## config.mk

```make
export PLATFORM = ihp-sg13g2
export DESIGN_NAME = mc_scoreboard
export DESIGN_NICKNAME = d
export VERILOG_FILES = /design/src/rtl/mc_scoreboard_pkg.sv /design/src/rtl/mc_sb_pend_vec.sv /design/src/rtl/mc_scoreboard.sv
export SDC_FILE = /design/constraint.sdc
export NUM_CORES = 1
export LEC_CHECK = 0
export ABC_AREA = 1
export BUFFER_PORTS_ARGS = -buffer_cell sg13g2_buf_4
export CAP_MARGIN = 20
export CORE_UTILIZATION = 49
export DETAILED_ROUTE_END_ITERATION = 7
export PLACE_DENSITY = 0.78
export SYNTH_ARGS = -nofsm -noshare
export SYNTH_HDL_FRONTEND = slang
export SYNTH_SLANG_ARGS = --single-unit
```

## constraint.sdc

```tcl
create_clock -name clk -period 2.2 [get_ports clk]
set_input_delay 0.44 -clock clk [delete_from_list [all_inputs] [get_ports clk]]
set_output_delay 0.44 -clock clk [all_outputs]
set_load 0.005 [all_outputs]
```

## src/rtl/mc_scoreboard_pkg.sv

```systemverilog
// mc_scoreboard_pkg: shared types and constants for the multi-cycle hazard scoreboard.
package mc_scoreboard_pkg;
  localparam int NUM_REGS = 32;
  localparam logic [4:0] X0 = 5'd0;
  localparam int SB_LAT_W = 4;
  typedef enum logic {RF_INT, RF_FP} rf_sel_e;
  typedef struct packed {
    logic [4:0]          rd;
    rf_sel_e             rf;
    logic [SB_LAT_W-1:0] latency;
  } sb_issue_t;
  function automatic logic [NUM_REGS-1:0] onehot(input logic [4:0] idx);
    return NUM_REGS'(1) << idx;
  endfunction
endpackage

```

## src/rtl/mc_sb_pend_vec.sv

```systemverilog
// mc_sb_pend_vec: per-register pending bits with set/clear, lookups that
// hide a same-cycle clear, and issue-over-clear priority.
module mc_sb_pend_vec
  import mc_scoreboard_pkg::*;
#(
  parameter bit MASK_X0 = 1'b0,
  parameter int N_LK    = 4
) (
  input  logic                clk,
  input  logic                reset_n,
  input  logic                i_set_en,
  input  logic [4:0]          i_set_idx,
  input  logic                i_clr_en,
  input  logic [4:0]          i_clr_idx,
  input  logic [N_LK-1:0][4:0] i_lk_idx,
  output logic [N_LK-1:0]     o_lk_hit,
  output logic                o_clr_err
);
  logic [NUM_REGS-1:0] r_pend, w_set, w_clr, w_live;
  assign w_set = (i_set_en && !(MASK_X0 && i_set_idx == X0)) ? onehot(i_set_idx) : '0;
  assign w_clr = i_clr_en ? onehot(i_clr_idx) : '0;
  // A register written back this cycle is supplied by forwarding, so it is no longer live
  assign w_live = r_pend & ~w_clr;
  assign o_clr_err = i_clr_en && !r_pend[i_clr_idx] && !(MASK_X0 && i_clr_idx == X0);
  for (genvar g = 0; g < N_LK; g++) begin : g_lk
    assign o_lk_hit[g] = w_live[i_lk_idx[g]];
  end
  always_ff @(posedge clk or negedge reset_n)
    if (!reset_n) r_pend <= '0;
    else          r_pend <= w_live | w_set;
endmodule

```

## src/rtl/mc_scoreboard.sv

```systemverilog
// mc_scoreboard: tracks destinations of in-flight multi-cycle ops, stalls dependent
// ID ops and arbitrates writeback slots for fixed-latency issues.
module mc_scoreboard
  import mc_scoreboard_pkg::*;
#(
  parameter int MAX_OUTSTANDING = 4,
  parameter int WB_DEPTH        = 8,
  parameter int LAT_W           = SB_LAT_W
) (
  input  logic             clk,
  input  logic             reset_n,
  input  logic             issue_valid,
  input  logic [4:0]       issue_rd,
  input  logic             issue_is_fp,
  input  logic [LAT_W-1:0] issue_latency,
  input  logic             cmpl_valid,
  input  logic [4:0]       cmpl_rd,
  input  logic             cmpl_is_fp,
  input  logic [4:0]       rs1_id,
  input  logic [4:0]       rs2_id,
  input  logic [4:0]       rs3_id,
  input  logic             rs1_fp_id,
  input  logic             rs2_fp_id,
  input  logic             rs3_used_id,
  input  logic [4:0]       rd_id,
  input  logic             rd_fp_id,
  input  logic             rd_wr_id,
  output logic             hazard_stall,
  output logic             issue_stall,
  output logic             busy,
  output logic             sb_error
);
  sb_issue_t           w_iss;
  logic [3:0]          r_out_cnt;
  logic [WB_DEPTH-1:0] r_wb_slot, w_slot_shift, w_lat_mask;
  logic                r_err, w_accept, w_dec, w_int_err, w_fp_err;
  logic [2:0]          w_int_hit;
  logic [3:0]          w_fp_hit;
  assign w_iss = '{rd: issue_rd, rf: issue_is_fp ? RF_FP : RF_INT, latency: SB_LAT_W'(issue_latency)};
  assign w_lat_mask = (w_iss.latency == '0) ? '0 : WB_DEPTH'(1) << (w_iss.latency - 1'b1);
  // Collision is judged against the slot map as it will look next cycle, where the new reservation lands
  assign w_slot_shift = r_wb_slot >> 1;
  assign issue_stall = ((r_out_cnt == 4'(MAX_OUTSTANDING)) && !cmpl_valid) || |(w_slot_shift & w_lat_mask);
  assign w_accept = issue_valid && !issue_stall;
  assign w_dec = cmpl_valid && r_out_cnt != '0;
  mc_sb_pend_vec #(.MASK_X0(1'b1), .N_LK(3)) u_int (
    .clk(clk), .reset_n(reset_n),
    .i_set_en(w_accept && w_iss.rf == RF_INT), .i_set_idx(w_iss.rd),
    .i_clr_en(cmpl_valid && !cmpl_is_fp), .i_clr_idx(cmpl_rd),
    .i_lk_idx({rd_id, rs2_id, rs1_id}), .o_lk_hit(w_int_hit), .o_clr_err(w_int_err)
  );
  mc_sb_pend_vec #(.MASK_X0(1'b0), .N_LK(4)) u_fp (
    .clk(clk), .reset_n(reset_n),
    .i_set_en(w_accept && w_iss.rf == RF_FP), .i_set_idx(w_iss.rd),
    .i_clr_en(cmpl_valid && cmpl_is_fp), .i_clr_idx(cmpl_rd),
    .i_lk_idx({rs3_id, rd_id, rs2_id, rs1_id}), .o_lk_hit(w_fp_hit), .o_clr_err(w_fp_err)
  );
  assign hazard_stall = (rs1_fp_id ? w_fp_hit[0] : w_int_hit[0]) ||
                        (rs2_fp_id ? w_fp_hit[1] : w_int_hit[1]) ||
                        (rs3_used_id && w_fp_hit[3]) ||
                        (rd_wr_id && (rd_fp_id ? w_fp_hit[2] : w_int_hit[2]));
  assign busy = r_out_cnt != '0;
  assign sb_error = r_err;
  always_ff @(posedge clk or negedge reset_n)
    if (!reset_n) begin
      r_out_cnt <= '0;
      r_wb_slot <= '0;
      r_err     <= 1'b0;
    end else begin
      r_out_cnt <= r_out_cnt + {3'd0, w_accept} - {3'd0, w_dec};
      r_wb_slot <= w_slot_shift | (w_accept ? w_lat_mask : '0);
      r_err     <= r_err || w_int_err || w_fp_err;
    end
endmodule

```

### Word level (Yosys, flattened, before mapping)

Index checks and enable logic that the tools add are counted.

* bitwise gates (word level): 9
* equal/unequal tests: 1
* multiplexer cells: 28
* $mul: 0
* shift operators: 3
* reductions and logical operators: 31
* divide/modulo/power cells: 0
* $lt $le $gt $ge: 5
* $add $sub $neg: 3

Operators with widths (count)
* 2-to-1 mux 32 bit: 4
* bitwise AND 32 bit: 2
* NOT 32 bit: 2
* bitwise OR 32 bit: 2
* left shift 1 x 5 -> 32 bit, first input constant: 2
* binary-select mux 1 bit (select 5 bit): 9
* < comparator 5 x 6 -> 1 bit, second input constant: 5
* 2-to-1 mux 8 bit: 2
* logical AND 1 bit: 13
* 2-to-1 mux 1 bit: 13
* zero test 5 bit: 2
* bitwise AND 7 x 8 -> 8 bit: 1
* bitwise OR 7 x 8 -> 8 bit: 1
* OR reduction 8 bit: 1
* left shift 1 x 4 -> 8 bit, first input constant: 1
* zero test 1 bit: 7
* logical OR 1 bit: 6
* adder 4 x 1 -> 4 bit: 1
* == test 4 x 3 -> 1 bit, second input constant: 1
* zero test 4 bit: 1
* nonzero test 4 bit: 1
* subtractor 4 x 1 -> 4 bit: 1
* subtractor 4 x 1 -> 4 bit, second input constant: 1
* NOT 1 bit: 1

* logic and storage cells: 85
* output and inout port bits: 4
* bits in latches: 0
* memories kept: 0
* register bits after elaboration: 77
* ROM bits: 0
* bits in writable memories: 0

### Depth between registers and ports, before layout

Gate-level depths: netlist (run 1).

* depth in word-level cells: 12
* gate-level depth with buffers: 17

### By module

A second synthesis (run 1) with hierarchy kept.

* cell total of the unflattened synthesis: 1137
* area, all modules: 13057.4 um2

Modules (own cells, without submodules)
* mc_sb_pend_vec at u_fp: cells each 536, sequential area each 1567.6 um2, times used 1, area an instance 5956.3 um2
* mc_sb_pend_vec at u_int: cells each 497, sequential area each 1567.6 um2, times used 1, area an instance 5689.5 um2
* mc_scoreboard: cells each 104, sequential area each 587.9 um2, times used 1, area an instance 1411.6 um2

### Worst setup path after synthesis (run 1)

OpenSTA, ideal clock, no wires.

* path kind: input-to-output
* start point: input cmpl_rd[4]
* end point: output hazard_stall
* required time: 1760 ps
* cell stages on the path: 15
* path slack: 226 ps
* buffers on the path: 3
* arrival time: 1534 ps
* path through: buf_8 inv_4 buf_8 buf_2 nand4_1 nand3_1 nand3_1 nand2_2 a21oi_2 nand2b_1 nand3_1 nor2b_1 nor2_2 nor2b_2 nand2_2

* word-level cells in the longest chain between the ends: 10
* elaborated cells on any way between the ends: 29
* those cells by class: 1 x shift; 19 x mux; 4 x bitwise; 5 x reduce/logical

Ends and longest elaborated chain
* from (decl): line mc_scoreboard.sv:17 `input logic [4:0] cmpl_rd,`
* left shift 1 x 5 -> 32 bit (*): line mc_scoreboard_pkg.sv:13 `return NUM_REGS'(1) << idx;`
* 2-to-1 mux 32 bit: line mc_sb_pend_vec.sv:21 `assign w_clr = i_clr_en ? onehot(i_clr_idx) : '0;`
* NOT 32 bit: line mc_sb_pend_vec.sv:23 `assign w_live = r_pend & ~w_clr;`
* bitwise AND 32 bit: line mc_sb_pend_vec.sv:23
* binary-select mux 1 bit (select 5 bit): line mc_sb_pend_vec.sv:26 `assign o_lk_hit[g] = w_live[i_lk_idx[g]];`
* 2-to-1 mux 1 bit (not written as such): line mc_sb_pend_vec.sv:26
* 2-to-1 mux 1 bit, on equally long branches: line mc_scoreboard.sv:58, mc_scoreboard.sv:59
* logical OR 1 bit: line mc_scoreboard.sv:58 `assign hazard_stall = (rs1_fp_id ? w_fp_hit[0] : w_int_hit[0]) ||`
* logical OR 1 bit: line mc_scoreboard.sv:59 `(rs2_fp_id ? w_fp_hit[1] : w_int_hit[1]) ||`
* logical OR 1 bit (*): line mc_scoreboard.sv:60 `(rs3_used_id && w_fp_hit[3]) ||`
* to (decl): line mc_scoreboard.sv:28 `output logic hazard_stall,`

Every way passes the cells marked *; elsewhere a longest branch is shown, timed or not. The select of a mux whose other input is x is not followed.

### Final worst setup path (run 1)

* start point: input cmpl_rd[0]
* end point: output hazard_stall

Same word-level chain as after synthesis.

==> results of run 1 <==
## state kept, by name, indices dropped and copies added (netlist names)
name	cells
r_out_cnt	4
u_int.r_pend	32
r_wb_slot	7
sb_error	1
u_fp.r_pend	32
## cell families after synthesis
kind of cell,after synthesis
xor+xnor,9
simple gates,643
compound gates,178
buf+inv,166
flops,76
## final timing paths
| check | startpoint | to | slack, ps |
|---|---|---|---|
| min in group asynchronous | reset_n | u_int.r_pend[10] | 350 |
| setup / recovery | cmpl_rd[0] | hazard_stall | -200 |
| hold / removal | r_wb_slot[6] | r_wb_slot[5] | 290 |
| max in group asynchronous | reset_n | u_int.r_pend[30] | 1210 |
| setup reg to reg | r_out_cnt[0] | u_fp.r_pend[2] | 620 |
| hold reg to reg | r_wb_slot[6] | r_wb_slot[5] | 290 |
## cells in the final DEF (no fill, tap or decap), types with 6 or more instances in the layout
master,count
buf_8,20
nand2_2,46
xnor2_1,6
a21oi_1,50
buf_2,42
buf_1,221
inv_1,71
nand4_1,41
dfrbpq_1,76
and2_1,11
nand2_1,190
buf_4,61
nor2_1,24
inv_2,11
a22oi_1,22
buf_16,17
nand3_1,291
o21ai_1,102
nor3_2,11
## layer usage
layer / vias up / part of all wire (%) / global-route usage [%]
Metal4: 59 / 12 / 1.22
Metal5: - / 1.6 / 0.245
Metal3: 743 / 46 / 22.4
Metal2: 4129 / 41 / 32.1
Metal1: 4345 / - / -
## cell type report
class	instances	area (um^2)	share of cell area (%)
inverter	84	517	3.24
clock inverter	4	21.8	0.137
multi-input combinational	830	7570	47.5
timing repair buffer	344	3360	21.1
sequential	76	3720	23.3
clock buffer	17	749	4.70
## critical path, cell delays in order
cell and delay [ps]:
buf_8 70, buf_8 80, nor3_2 110, buf_8 110, buf_1 90, nand4_1 160
buf_1 110, nand3_1 40, nand3_1 100, nand2_2 50, a21oi_1 60, a21oi_1 80
nand2_1 50, nor2b_1 80, nor2_2 80, nor2b_2 130, nand2_2 50, buf_4 70
## stage by stage
stage	cells	instance area, um^2
6_report	1355	15900
5_1_grt	1355	15900
4_1_cts	1347	15800
3_5_place_dp	1315	14900
3_3_place_gp	1315	14900
2_1_floorplan	1072	12700
## where the power goes
part           switching (W)  total (W)  internal (W)
Clock               0.000472    0.00157       0.00109
Sequential          0.000230    0.00250       0.00227
Combinational       0.000886    0.00149      0.000600
Total                0.00159    0.00556       0.00397
## what timing repair did
| action | 4_1_cts | 5_1_grt |
|---|---|---|
| setup buffers | 11 | 8 |
| setup endpoints to repair | 1 | 1 |
| pin swaps | 16 | 27 |
| resized for setup | 20 | 12 |
## cells in the mapped netlist
library cell	n	area, um^2
nor4_1	4	43.5
nor3_2	10	163
inv_8	1	18.1
or3_1	1	12.7
nand2b_1	2	18.1
buf_1	53	385
xor2_1	3	43.5
nor2_1	24	174
a21oi_2	1	14.5
inv_1	67	365
nand4_1	41	446
a21oi_1	50	454
a22oi_1	22	239
buf_16	3	136
xnor2_1	6	87.1
inv_2	12	87.1
nand2_1	211	1530
nor4_2	3	65.3
nor2b_1	3	27.2
a21o_1	1	12.7
buf_2	8	72.6
nand3b_1	5	63.5
o21ai_1	102	925
a221oi_1	2	29.0
nor2_2	2	21.8
and3_1	1	12.7
nand2_2	25	272
nand3_1	291	2640
buf_8	10	236
nor2b_2	2	25.4
and2_1	12	109
buf_4	8	116
inv_4	4	43.5
dfrbpq_1	76	3720
nor3_1	6	54.4
==> reports/results.tsv, run 1 <==
stage	metric	value	unit
detailed_routing	drc	0	
clock_network	clkTransAtPathRegs	30	ps
detailed_routing	routed_wl	40.1	mm
timing	drv_slew	0	
detailed_routing	wl_metal2	16.3	mm
timing	setup_viol	1	
logic_synthesis	postSynthCellCount	1072	
hold_path	hp-class	reg -> reg	
timing	period_needed	2400	ps
cells_and_area	area_growth	25.9	%
power	power.total	0.00556	W
run_status	failed_checks	max-fanout violations, negative setup slack	
logic_synthesis	seq_area_frac_synth	29.4	%
grt	track_usage	13.7	%
timing	final-hold-violation-count	0	
detailed_routing	viasPerCell	6.85	
detailed_routing	wl_metal3	18.3	mm
placement	portBuffers	48	
die	start_util	49.8	%
run_status	status	complete, but fails checks	
detailed_routing	vias	9276	
job	cap_violations	0	
timing	final.setup.tns	-205	ps
clock_network	cts.path.max_buffers	2	
die	taps	0	
detailed_routing	ant_nets	0	
logic_synthesis	synth_comb_area_leader	simple AND/OR/NAND/NOR gates	
grt	grt_pass1_wl	59.8	mm
placement	place.gp.congestion	0.620	
clock_network	cts_hold_buf	0	
detailed_routing	drtIter0Drc	977	
power	p_per_area	348	mW/mm^2
cells_and_area	num-nets-final	1398	
setup_path	critPathMaxFanout	6	
die	dieArea	0.0383	mm^2
timing	skew	13.7	ps
timing	worst_pin_slew	486	ps
logic_synthesis	syn_nets	1117	
logic_synthesis	syn_area	0.0127	mm^2
setup_path	r2r_cells	10	
detailed_routing	first_pass_iters	5	
die	die_w	196	um
clock_network	clock_latency	300	ps
timing	drv_fanout	1	
setup_path	cp-end-kind	output port	
logic_synthesis	synth-xor-area-share	1.03	%
clock_network	cts_made_buffers	17	
clock_network	htree_levels	4	
detailed_routing	wire_per_inst	29.6	um
die	die_h	196	um
logic_synthesis	yosys-mux-area-fraction	0	%
timing	rsz0062_at_grt	true	
timing	final.setup.worst_slack	-205	ps
setup_path	criticalPathCategory	in -> out	
detailed_routing	wl_metal4	4.89	mm
timing	period_share	109	%
placement	preCtsSetupSlack	-280	ps
logic_synthesis	yosysWarnings	1	
grt	grt_pass1_vias	8625	
die	boundaryPins	49	
logic_synthesis	synth.avg_cell_area	11.8	um^2
power	p_leak	683	nW
cells_and_area	fillers	1426	
logic_synthesis	synth_compound_area_share	13.2	%
cells_and_area	final_util	62.7	%
setup_path	critPathLaunchType	input port	
grt	grt_max_degree	17	
logic_synthesis	yosysUniqueCellTypes	35	
grt	antenna_found_initial	0	
clock_network	cts.sinks	76	
logic_synthesis	synthSimpleGateAreaFrac	44.8	%
timing	timing.fmax	416	MHz
timing	holdWs	285	ps
power	vdd_drop_max	0.00642	V
timing	slew_headroom	80.6	%
die	core_area	0.0255	mm^2
placement	dp_hpwl	32.4	mm
setup_path	required	1760	ps
grt	grt.overflow.total	0	
hold_path	whs_path_depth	2	
clock_network	cts_tree	done	
cells_and_area	diodes	0	
setup_path	worstPathArrival	1960	ps
clock_network	root_buffer	buf_8	
die	rows	42	
logic_synthesis	ys_ff_latch	76	
cells_and_area	layout-drive-gt1-share	16.5	%
No activity file was read; power rests on OpenSTA's default activity.
==> run 2, diff against run 1 <==
--- a/config.mk
+++ b/config.mk
@@ -6,7 +6,7 @@
 export NUM_CORES = 1
 export LEC_CHECK = 0
 export ABC_AREA = 1
-export BUFFER_PORTS_ARGS = -buffer_cell sg13g2_buf_4
+export BUFFER_PORTS_ARGS = -buffer_cell sg13g2_buf_2
 export CAP_MARGIN = 20
 export CORE_UTILIZATION = 49
 export DETAILED_ROUTE_END_ITERATION = 7
==> run 2 against run 1 <==
Net effect:
- routed wire length decreased by 0.65%
- core utilization fell by 0.46 points
- die area did not move
- setup slack improved by 7.4 ps
- combinational power about the same
- global-route usage shrank 0.12 points
- largest power group unchanged
- cell count up 0.52%
- the flow still finishes with violations (max-fanout violations, negative setup slack)
- power down 0.43%
- critical path depth fell by 2
- via count grew 0.93%
- non-clock buffer count up 7
- final area is 0.74% lower
==> reports/results.tsv, run 2 (same netlist as run 1, synthesis figures left out) <==
stage	metric	value	unit	change
run_status	status	complete, but fails checks		
run_status	failed_checks	max-fanout violations, negative setup slack		
cells_and_area	reg_top3	u_fp.r_pend: 32 flops, u_int.r_pend: 32 flops, r_wb_slot: 7 flops		
setup_path	regToRegSetupSlack	600	ps	-20 ps
timing	final.setup.worst_slack	-197	ps	+7.38 ps
setup_path	slowest_stage	nand3_1		
detailed_routing	vias	9362		+0.93%
cells_and_area	fin_area	0.0158	mm^2	-0.74%
timing	holdWs	281	ps	-4.48 ps
clock_network	cts.sinks	76		unchanged
setup_path	required	1760	ps	about the same
power	vdd_drop_max	0.0142	V	+120%
detailed_routing	drtIter0Drc	943		-3.5%
timing	worst_pin_slew	409	ps	-77.4 ps
clock_network	cts_made_buffers	17		unchanged
grt	use_metal4	1.34	%	+0.13 points
grt	grt_max_degree	17		unchanged
setup_path	worstPathArrival	1960	ps	about the same
die	die_h	196	um	unchanged
clock_network	htree_levels	4		unchanged
die	taps	0		unchanged
power	p_leak	684	nW	+0.22%
detailed_routing	ant_nets	0		unchanged
timing	rsz0062_at_grt	true		
die	die_w	196	um	unchanged
cells_and_area	num-nets-final	1405		+0.50%
job	cap_violations	0		unchanged
grt	grt_pass1_wl	59.3	mm	-0.76%
clock_network	cts_hold_buf	0		unchanged
detailed_routing	wire_per_inst	29.2	um	-1.2%
timing	period_share	109	%	-0.34 points
grt	grt.overflow.total	0		unchanged
die	rows	42		unchanged
grt	use_metal2	31.6	%	-0.54 points
grt	busiest_layer	Metal2		
clock_network	cts.path.max_buffers	2		unchanged
timing	setup_viol	1		unchanged
setup_path	criticalPathCategory	in -> out		
hold_path	hold_path_end	r_wb_slot[4]		
grt	antenna_found_initial	0		unchanged
die	core_area	0.0255	mm^2	unchanged
setup_path	critPathMaxFanout	8		+2
placement	portBuffers	48		unchanged
setup_path	reg2reg_to	u_fp.r_pend[31]		
grt	grt_pass1_vias	8526		-1.1%
timing	final-hold-violation-count	0		unchanged
grt	track_usage	13.6	%	-0.12 points
timing	period_needed	2400	ps	-7.38 ps
placement	place.gp.congestion	0.680		+9.6%
detailed_routing	viasPerCell	6.87		+0.41%
timing	drv_slew	0		unchanged
clock_network	root_buffer	buf_8		
cells_and_area	fillers	1441		+1.1%
setup_path	cpPeakStageDelay	230	ps	+70 ps
setup_path	cp-end-kind	output port		
timing	drv_fanout	1		unchanged
die	boundaryPins	49		unchanged
timing	skew	9.63	ps	-4.11 ps
setup_path	path_cells	buf_2 -> buf_4 -> nor3_2 -> nand3_1 -> buf_1 -> nand3_1 -> nand3_1 -> nand2_1 -> nand2_1 -> nand3_1 -> nand3_1 -> nor2b_2 -> nor2_2 -> nor2b_2 -> nand2_2 -> buf_2		
cells_and_area	instances_no_fill	1362		+0.52%
grt	use_metal3	22.4	%	about the same
clock_network	cts_tree	done		
placement	dp_hpwl	32.3	mm	-0.29%
placement	placed_cell_area	0.0146	mm^2	-2.2%
hold_path	hp-class	reg -> reg		
die	start_util	49.8	%	unchanged
clock_network	clkTransAtPathRegs	30	ps	about the same
setup_path	timing.rr.start	r_out_cnt[0]		
power	power.total	0.00553	W	-0.43%
setup_path	r2r_cells	9		-1
timing	timing.fmax	417	MHz	+0.31%
detailed_routing	drc	0		unchanged
hold_path	whs_path_depth	2		unchanged
detailed_routing	routed_wl	39.8	mm	-0.65%
die	dieArea	0.0383	mm^2	unchanged
cells_and_area	diodes	0		unchanged
clock_network	clock_latency	300	ps	about the same
hold_path	hold_start	r_wb_slot[5]		
detailed_routing	first_pass_iters	5		unchanged
placement	placedCellCount	1312		-0.23%
setup_path	critPathLaunchType	input port		
timing	slew_headroom	83.7	%	+3.1 points
cells_and_area	layout-drive-gt1-share	17.1	%	+0.65 points
setup_path	crit_top_cell	nand3_1		
cells_and_area	area_growth	24.9	%	
power	p_per_area	350	mW/mm^2	+0.31%
cells_and_area	layout_commonest_cell	nand3_1		
cells_and_area	layout_common_cells	nand3_1, buf_1, nand2_1		
-- run 2: how the worst max path moves through the flow --
stage	from	endpoint	slack, ps	depth (start not counted)
3_3_place_gp	cmpl_rd[2]	hazard_stall	-240	16
4_1_cts	cmpl_rd[1]	hazard_stall	-140	15
6_report	cmpl_rd[3]	hazard_stall	-200	16
5_1_grt	cmpl_rd[3]	hazard_stall	-270	17
3_5_place_dp	cmpl_rd[2]	hazard_stall	-260	16
2_1_floorplan	cmpl_rd[4]	hazard_stall	230	15
-- run 2: power by group --
part	total (W)	switching (W)	internal, W
Combinational	0.00148	0.000882	0.000597
Sequential	0.00249	0.000220	0.00227
Clock	0.00156	0.000466	0.00109
Total	0.00553	0.00157	0.00396
-- run 2: repair_timing --
action                     4_1_cts  5_1_grt
setup endpoints to repair        1        1
resized for setup               29       15
hold endpoints to repair         0        0
setup buffers                   14       15
pin swaps                       25       35
-- run 2: critical path, delay by kind of cell --
| family | cells | cell delay, ps |
|---|---|---|
| simple gates | 12 | 1100 |
| buf+inv | 4 | 400 |
-- run 2: layer usage --
layer / routed length (um) / share of wire, %
Metal5: 540 / 1.4
Metal2: 16000 / 40
Metal3: 18100 / 46
Metal4: 5100 / 13
-- run 2: final cells by class --
class | count | area (um^2) | share of cell area, %
multi-input cells | 830 | 7580 | 47.9
repair buffers | 351 | 3220 | 20.3
clock buffers | 17 | 749 | 4.73
flip-flops and latches | 76 | 3720 | 23.5
clock inverters | 4 | 21.8 | 0.138
inverters | 84 | 532 | 3.36
-- run 2: through the flow --
stage	setup slack, ps	TNS, ps	util [%]
finish	-197	-197	62.2
global route	-266	-266	62.2
CTS	-142	-142	61.5
detailed placement	-260	-260	57.2
global placement	-237	-237	57.2
floorplan	226	0	-
==> run 3, diff against run 2 <==
==> constraint.sdc (replaced) <==
create_clock -name clk -period 2.8 [get_ports clk]
set_input_delay 0.56 -clock clk [delete_from_list [all_inputs] [get_ports clk]]
set_output_delay 0.56 -clock clk [all_outputs]
set_load 0.005 [all_outputs]
==> run 3 against run 2 <==
Net effect:
- the flow finishes with violations (max-fanout violations)
- clock skew is 1.4 ps higher
- sequential share of layout area rose by 2.1 points
- combinational power decreased by 31%
- cell count is 9.3% lower
==> reports/results.tsv, run 3 (same netlist as run 1, synthesis figures left out) <==
stage	metric	value	unit	change
timing	period_share	98.1	%	
placement	portBuffers	48		unchanged
clock_network	clkTransAtPathRegs	30	ps	about the same
setup_path	cp_top_family	simple AND/OR/NAND/NOR gates		
hold_path	hold_start	r_wb_slot[7]		
die	die_h	196	um	unchanged
grt	busiest_layer	Metal2		
detailed_routing	drc	0		unchanged
setup_path	path_buf_inv	5		+1
setup_path	worstPathArrival	2190	ps	+230 ps
timing	final-hold-violation-count	0		unchanged
hold_path	hp-class	reg -> reg		
setup_path	cp-end-kind	output port		
detailed_routing	wire_per_inst	30.8	um	+5.4%
cells_and_area	diodes	0		unchanged
power	p_int	0.00301	W	-24%
power	p_sw	0.00121	W	-23%
setup_path	required	2240	ps	+480 ps
timing	holdWs	282	ps	+1.33 ps
cells_and_area	layout-drive-gt1-share	14.4	%	-2.7 points
timing	setup_viol	0		-1
timing	drv_fanout	1		unchanged
grt	use_metal3	21.8	%	-0.67 points
die	start_util	49.8	%	unchanged
detailed_routing	ant_nets	0		unchanged
timing	slew_headroom	82.1	%	-1.6 points
clock_network	root_buffer	buf_8		
placement	placedCellCount	1194		-9.0%
timing	final.setup.tns	0	ps	+197 ps
detailed_routing	routed_wl	38.1	mm	-4.3%
setup_path	r2r_cells	10		+1
clock_network	htree_levels	4		unchanged
placement	dp_hpwl	30.7	mm	-4.9%
timing	worst_pin_slew	450	ps	+40.5 ps
cells_and_area	reg_top3	u_fp.r_pend: 32 flops, u_int.r_pend: 32 flops, r_wb_slot: 7 flops		
grt	use_metal2	28.6	%	-3.0 points
grt	grt_max_degree	17		unchanged
hold_path	hold_path_end	r_wb_slot[6]		
setup_path	reg2reg_to	u_int.r_pend[9]		
clock_network	cts_hold_buf	0		unchanged
grt	track_usage	12.9	%	-0.71 points
die	boundaryPins	49		unchanged
clock_network	clock_latency	300	ps	about the same
die	core_area	0.0255	mm^2	unchanged
placement	placed_cell_area	0.0134	mm^2	-7.8%
cells_and_area	layout_commonest_cell	nand3_1		
detailed_routing	wl_metal4	4.97	mm	-2.6%
run_status	status	complete, but fails checks		
cells_and_area	fin_area	0.0145	mm^2	-8.2%
clock_network	cts.sinks	76		unchanged
setup_path	path_cells	buf_2 -> buf_4 -> buf_1 -> nor3_2 -> buf_8 -> nand4_1 -> and2_2 -> nand2_1 -> nand3_1 -> nand2_1 -> nand2_1 -> nand3_1 -> nand2_1 -> nor2b_1 -> nor2_2 -> nor2b_2 -> nand2_2 -> buf_2		
detailed_routing	vias	8894		-5.0%
job	cap_violations	0		unchanged
timing	skew	11.1	ps	+1.44 ps
setup_path	criticalPathCategory	in -> out		
setup_path	critPathLaunchType	input port		
setup_path	cpPeakStageDelay	150	ps	-80 ps
clock_network	cts.path.max_buffers	2		unchanged
power	p_per_area	290	mW/mm^2	-17%
die	taps	0		unchanged
power	switching_share	28.6	%	+0.24 points
setup_path	timing.rr.start	r_out_cnt[0]		
cells_and_area	area_growth	14.7	%	
cells_and_area	layout_common_cells	nand3_1, nand2_1, buf_1		
power	pwr-share-clk	29.2	%	+1.0 points
cells_and_area	num-nets-final	1279		-9.0%
timing	drv_slew	0		unchanged
power	p_leak	760	nW	+11%
detailed_routing	wl_metal2	14.8	mm	-7.8%
timing	period_needed	2750	ps	
setup_path	regToRegSetupSlack	990	ps	+390 ps
power	vdd_drop_max	0.00424	V	-70%
grt	grt_pass1_vias	8179		-4.1%
grt	grt_pass1_wl	56.1	mm	-5.3%
clock_network	cts_made_buffers	17		unchanged
setup_path	crit_top_cell	nand2_1		
cells_and_area	instances_no_fill	1236		-9.3%
die	rows	42		unchanged
power	seqPwrFrac	46.5	%	+1.4 points
die	die_w	196	um	unchanged
detailed_routing	viasPerCell	7.20		+4.7%
setup_path	critPathMaxFanout	8		unchanged
power	power.total	0.00422	W	-24%
die	dieArea	0.0383	mm^2	unchanged
detailed_routing	drtIter0Drc	971		+3.0%
setup_path	slowest_stage	nand4_1		
grt	grt.overflow.total	0		unchanged
grt	antenna_found_initial	0		unchanged
hold_path	whs_path_depth	1		-1
timing	timing.fmax	364	MHz	
clock_network	cts_tree	done		
grt	use_metal4	2.09	%	+0.74 points
detailed_routing	first_pass_iters	5		unchanged
detailed_routing	wl_metal3	18.0	mm	-0.95%
placement	place.gp.congestion	0.687		+1.0%
power	combPwrFrac	24.3	%	-2.4 points
run_status	failed_checks	max-fanout violations		
-- run 3: area by class of cell --
| type | instances | area, um^2 |
|---|---|---|
| clock buffer | 17 | 749 |
| clock inverter | 4 | 21.8 |
| fill | 1437 | 10900 |
| inverter | 84 | 517 |
| multi-input combinational | 830 | 7550 |
| sequential | 76 | 3720 |
| timing repair buffer | 225 | 1970 |
-- run 3: worst reg2reg max path, stage by stage, from the launching register on --
cell and delay, ps:
dfrbpq_1 210, nor2_1 80, nand3_1 40, nor2_1 50
nor4_1 200, nand2_2 100, nor2b_2 150, nand3b_1 300
buf_4 180, buf_1 100, o21ai_1 210
-- run 3: worst max-delay path by stage --
stage	from	to	slack [ps]	cells past startpoint
floorplan	cmpl_rd[4]	hazard_stall	590	15
global placement	cmpl_rd[1]	hazard_stall	60	17
detailed placement	cmpl_rd[1]	hazard_stall	70	18
CTS	cmpl_rd[2]	hazard_stall	50	18
global route	cmpl_rd[1]	hazard_stall	-100	18
finish	cmpl_rd[1]	hazard_stall	50	18
-- run 3: power by group through the flow --
stage                     clock network, W  registers, W  logic, W
after detailed placement                 0       0.00196  0.000950
final                              0.00123       0.00196   0.00102
after global routing               0.00128       0.00198   0.00111
after CTS                          0.00124       0.00195  0.000959
after global placement                   0       0.00195  0.000935
after floorplan                          0       0.00188  0.000657
-- run 3: repair_timing --
action,4_1_cts,5_1_grt
resized for setup,0,35
setup buffers,0,21
setup endpoints to repair,0,1
-- run 3: per-layer routing --
metal / up-vias / share of wire [%]
Metal4: 55 / 13
Metal2: 4010 / 39
Metal5: - / 0.99
Metal1: 4093 / -
Metal3: 736 / 47
-- run 3: through the flow --
step	utilization (%)	worst slack [ps]
CTS	55.7	50.7
global placement	52.7	61.2
finish	57.1	52.2
global route	57.1	-98.6
floorplan	-	586
detailed placement	52.7	70.8
